File: src/rtl/pipe_ctrl.sv
// rtl/pipe_ctrl.sv - pipeline hazard/stall controller with memory-wait FSM and perf counters
module pipe_ctrl (
    input  logic        clk_i,
    input  logic        rst_i,
    input  logic        IDEX_MemRead_i,
    input  logic [4:0]  IDEX_Rd_i,
    input  logic [4:0]  IFID_Rs1_i,
    input  logic [4:0]  IFID_Rs2_i,
    input  logic        Branch_taken_i,
    input  logic        dmem_req_i,
    input  logic        dmem_ack_i,
    input  logic        cnt_clr_i,
    output logic        PC_Write_o,
    output logic        IFID_Write_o,
    output logic        IFID_Flush_o,
    output logic        IDEX_Bubble_o,
    output logic        mem_stall_o,
    output logic [15:0] stall_cnt_o,
    output logic [15:0] hazard_cnt_o
);

    localparam logic [0:0] RUN      = 1'b0;
    localparam logic [0:0] MEM_WAIT = 1'b1;

    logic [0:0] state;
    logic [0:0] state_next;
    logic       flush_pending;
    logic       load_use;

    always_comb begin
        state_next = state;
        case (state)
            RUN:      if (dmem_req_i && !dmem_ack_i) state_next = MEM_WAIT;
            MEM_WAIT: if (dmem_ack_i) state_next = RUN;
            default:  state_next = RUN;
        endcase
    end

    // A hit (req and ack together) never stalls; the ack cycle of a miss does not stall either.
    assign mem_stall_o = rst_i &&
                         (((state == RUN) && dmem_req_i && !dmem_ack_i) ||
                          ((state == MEM_WAIT) && !dmem_ack_i));

    assign load_use = IDEX_MemRead_i && (IDEX_Rd_i != 5'd0) &&
                      ((IDEX_Rd_i == IFID_Rs1_i) || (IDEX_Rd_i == IFID_Rs2_i));

    always_comb begin
        PC_Write_o    = 1'b0;
        IFID_Write_o  = 1'b0;
        IFID_Flush_o  = 1'b0;
        IDEX_Bubble_o = 1'b0;
        if (rst_i && !mem_stall_o) begin
            if (load_use) begin
                IDEX_Bubble_o = 1'b1;
            end else begin
                PC_Write_o   = 1'b1;
                IFID_Write_o = 1'b1;
                IFID_Flush_o = Branch_taken_i || flush_pending;
            end
        end
    end

    always_ff @(posedge clk_i) begin
        if (!rst_i) begin
            state         <= RUN;
            flush_pending <= 1'b0;
            stall_cnt_o   <= 16'd0;
            hazard_cnt_o  <= 16'd0;
        end else begin
            state <= state_next;
            // Remember a branch taken under a memory freeze so its flush is issued later.
            if (IFID_Flush_o) begin
                flush_pending <= 1'b0;
            end else if (Branch_taken_i && mem_stall_o) begin
                flush_pending <= 1'b1;
            end
            if (cnt_clr_i) begin
                stall_cnt_o  <= 16'd0;
                hazard_cnt_o <= 16'd0;
            end else begin
                if (mem_stall_o && (stall_cnt_o != 16'hFFFF)) begin
                    stall_cnt_o <= stall_cnt_o + 16'd1;
                end
                if (IDEX_Bubble_o && (hazard_cnt_o != 16'hFFFF)) begin
                    hazard_cnt_o <= hazard_cnt_o + 16'd1;
                end
            end
        end
    end

endmodule

File: config.mk
export PLATFORM = ihp-sg13g2
export DESIGN_NAME = pipe_ctrl
export DESIGN_NICKNAME = d
export VERILOG_FILES = /design/src/rtl/pipe_ctrl.sv
export SDC_FILE = /design/constraint.sdc
export NUM_CORES = 1
export LEC_CHECK = 0
export ABC_AREA = 1
export BUFFER_PORTS_ARGS = -buffer_cell sg13g2_buf_4
export CAP_MARGIN = 10
export CORE_MARGIN = 20
export CORE_UTILIZATION = 30
export DETAILED_ROUTE_END_ITERATION = 10
export GPL_ROUTABILITY_DRIVEN = 0
export PLACE_DENSITY = 0.59
export SLEW_MARGIN = 30
export SYNTH_ARGS = -nofsm -noshare
export SYNTH_HDL_FRONTEND = slang
export SYNTH_SLANG_ARGS = --single-unit
File: constraint.sdc
create_clock -name clk_i -period 2.15 [get_ports clk_i]
set_clock_uncertainty 0.1 [all_clocks]
set_input_delay 0.215 -clock clk_i [delete_from_list [all_inputs] [get_ports clk_i]]
set_output_delay 0.215 -clock clk_i [all_outputs]
set_load 0.05 [all_outputs]
[Yosys cells after proc, flatten, opt, wreduce, memory -nomap -nowiden]
Cells that the tools add are included.
W data, S select, Z words.
Operators by class
  add/sub/neg operators: 2
  equal/unequal tests: 4
  muxes and demuxes: 9
  bitwise logic cells: 2
  reductions and logical operators: 19
Operators with widths (count)
  $add A16 B1 Y16 const B: 2
  $ne A16 B16 Y1 const B: 2
  $logic_and A1 B1 Y1: 11
  $eq A5 B5 Y1: 2
  $mux W1: 8
  $reduce_bool A5 Y1: 1
  $reduce_or A2 Y1: 2
  $logic_or A1 B1 Y1: 3
  $logic_not A1 Y1: 2
  $not A1 Y1: 2
  $pmux W1 S2: 1
Storage, ports and cells
  register bits after elaboration: 34
  input bits: 22
  logic and storage cells: 40

[Longest topological paths before layout]
  depth in word-level cells: 9
  gate-level depth with buffers: 13
  depth with buffers taken out: 13

[Least setup slack after synthesis]
No wires, ideal clock.
  kind: register to register
  from: register stall_cnt_o[0]
  to: register stall_cnt_o[9]
  arrival: 1525 ps
  required time: 1929 ps
  setup slack: 404 ps
  stages on the path, launching flop included: 13
  buffers on the path: 2
  period minus slack after synthesis: 1746 ps
  cells stage by stage: dfrbpq_1 nand2_2 nor3_2 nand4_1 nor3_2 nand3_1 nor3_2 nand3_1 buf_4 buf_8 nand3_1 nand2_1 nor2_1
Between the ends
  longest elaborated chain between the ends: 2
  elaborated cells on any way between the ends: 3
Ends and longest elaborated chain
  start, declared: line 18  | output logic [15:0] stall_cnt_o,
  start signal, assigned: line 82  | stall_cnt_o <= stall_cnt_o + 16'd1;
  branches (longest 2 deep; another with $add A16 B1 Y16)
Parallel ways; which one is timed is not known.
A chain may end at the register's enable or synchronous reset.

[Worst setup path after layout]
  from: register stall_cnt_o[0]
  to: register stall_cnt_o[5]
Same word-level chain as after synthesis.

==> out/qor.txt <==
Overflow after GRT: 0
RSZ-0062 raised after global routing: no
share of layout cells above drive strength 1: 20.8%
Synth area leaders: dfrbpq_1, nand2_1, a21oi_1, nor2_1, xnor2_1
CTS Hold Bufs: 0
Clock power frac: 25.5%
Post-CTS Resized: 0
P_leak: 432 nW
total global-route track usage: 4.68%
crit path launch: stall_cnt_o[0]$_SDFFE_PP0P_
area of the multi-input gates: 1610 um^2
Synth top area share: 46.9%
root buf cell: buf_4
Final Max Tran Viols: 0
Yosys reg bits: 34
Cell variety after synth: 24
worst skew pair latency: 0.23 ns
post-layout min period: 1.88 ns
detailed placer's ending HPWL: 5920 um
die height: 149 um
DRT antenna net count: 0
status: finished, final reports clean
CTS clk-pin slew, worst paths: 0.04 ns
pin count of the biggest net entering global routing: 9
CTS Sinks: 34
P_int: 0.00106 W
relative slew slack: 90.6%
Peak VDD IR: 3570 uV
r2r startpoint: stall_cnt_o[0]$_SDFFE_PP0P_
Area Growth Syn to Fin: 34.8%
crit-path max cell delay: 0.24 ns
CP Class: reg -> reg
Die W: 149 um
CP bufs+invs: 1
initial antenna violation count: 0
Well-Tap Cells: 0
Cells after Synth: 253
synth warn: 1
Pre-antenna DRT Iters: 4
row count: 28
Fill cells: 775
WL per Instance: 19.7 um
Setup violations, final: 0
CTS tree: built
register area share after synthesis: 46.9%
drt via density: 4.92
hold crit path type: in -> reg
commonest register cell after synthesis: dfrbpq_1
Crit. End Element: flip-flop
critical path, cell by cell: nand2_2 -> nor3_2 -> nand4_1 -> nor3_2 -> nand3_1 -> nor3_2 -> nand3_1 -> buf_1 -> nand2_1 -> nand2_1 -> a21oi_1
slowest CP cell: dfrbpq_1
Clock H-tree levels: 3
Vias: 1,776
Final Hold Fails: 0
DRC Markers: 0
Setup Total Neg Slack: 0 ns
Setup crit start kind: flip-flop
Nets: 379
CP most frequent cell: nor3_2
Switching Fraction: 16.6%
PortBufs: 58
die footprint: 22,100 um^2
max-fanout violation count: 0
synthesized cell area: 3550 um^2
Req. time, crit path: 2.15 ns
first-pass GRT wire length: 11,400 um
commonest cells in the netlist: nand2_1, inv_1, dfrbpq_1
Avg Inst Size Synth: 14.0 um^2
register area: 1670 um^2
Comb power frac: 7.0%
DRT Wirelength: 7130 um
Sequential Power Share: 67.6%
actual slew at the worst max-slew pin: 0.237 ns
Switch Pwr: 0.000211 W
max-cap viol count: 0
largest delay contributor family on the critical path: simple AND/OR/NAND/NOR gates
Max Fclk: 531 MHz
Num CTS Buffers: 9
most instantiated library cell after synthesis: nand2_1
vias in the first global route: 1,914
final core utilization: 41.7%
Yosys top cell by area: dfrbpq_1
I/O pin count: 59
pwr dens: 265 nW/um^2
Final period util: 87.6%
# diodes: 0
Crit Path Max Fanout: 7
Post CTS Setup Buffer Count: 0
clock buffer depth: 2
core footprint: 11,500 um^2
Starting Density: 30.9%
CP Data Arrival Time: 1.89 ns
DR iter-0 viols: 52
worst hold start: Branch_taken_i
-- path summary, 6_finish.rpt --
path | end | slack [ns] | depth (start not counted)
worst max register to register | stall_cnt_o[5]$_SDFFE_PP0P_ | 0.27 | 11
worst min register to register | flush_pending$_SDFFE_PP0P_ | 0.20 | 2
worst min-delay path | flush_pending$_SDFFE_PP0P_ | 0.1 | 3
worst max-delay path | stall_cnt_o[5]$_SDFFE_PP0P_ | 0.27 | 11
-- per-stage QoR --
step                instance area (um^2)  instances  hold WS [ns]  worst slack (ns)  total power (W)
floorplan                           3790        286         0.171             0.404         0.000917
global placement                    4620        346         0.180             0.357         0.000957
detailed placement                  4620        346         0.186             0.247         0.000958
CTS                                 4790        361        0.0826             0.231          0.00129
global route                        4790        361        0.0750            0.0135          0.00132
finish                              4790        361        0.0952             0.266          0.00127
-- cells in the final DEF (no fill, tap or decap) --
master / count
xor2_1: 3
nor3_2: 4
and2_1: 2
dfrbpq_1: 34
nor2_2: 1
xnor2_1: 14
tiehi: 34
a21oi_1: 26
nor3_1: 14
nor2_1: 31
o21ai_1: 4
buf_4: 67
buf_1: 8
nand4_1: 5
nor2b_2: 1
nand2_2: 2
nand3b_1: 2
nor2b_1: 6
inv_1: 42
nor4_1: 1
nand2b_1: 1
nand2_1: 41
nand3_1: 18
-- layer usage --
metal   wire [um]  global-route usage [%]
Metal2       3710                    11.6
Metal4         20                       0
Metal3       3400                    7.55
Metal5          0                       0
-- final cells by class --
type / instances / share of cell area (%)
timing repair buffer: 66 / 18.8
clock inverter: 6 / 0.682
tie: 34 / 5.16
multi-input combinational: 176 / 33.7
sequential: 34 / 34.8
clock buffer: 9 / 2.73
inverter: 36 / 4.09
-- registers in the layout, summed over array words and instances (netlist names) --
| register | flops |
|---|---|
| flush_pending | 1 |
| hazard_cnt_o | 16 |
| stall_cnt_o | 16 |
| state | 1 |
-- logic make-up after synthesis --
| group | after synthesis | share of synthesized area, % |
|---|---|---|
| flip-flops | 34 | 46.9 |
| AND/OR/NAND/NOR | 129 | 30.9 |
| other | 1 | 0.204 |
| XOR/XNOR | 17 | 6.95 |
| AO/OA/AOI/OAI | 30 | 7.66 |
| buffers and inverters | 42 | 7.41 |
-- power groups by stage --
stage	Sequential, W	Clock (W)	Combinational (W)
3_3_place_gp	0.000869	0	0.0000876
6_report	0.000859	0.000323	0.0000884
4_1_cts	0.000858	0.000339	0.0000890
5_1_grt	0.000857	0.000363	0.0000976
2_1_floorplan	0.000871	0	0.0000458
3_5_place_dp	0.000869	0	0.0000886
-- worst reg2reg max path, stage by stage, from the launching register on --
cell and delay [ns]:
dfrbpq_1 0.24, nand2_2 0.09, nor3_2 0.13, nand4_1 0.17, nor3_2 0.13, nand3_1 0.18, nor3_2 0.14, nand3_1 0.23
buf_1 0.18, nand2_1 0.07, nand2_1 0.05, a21oi_1 0.06
Power figures use the tool's default switching activity.
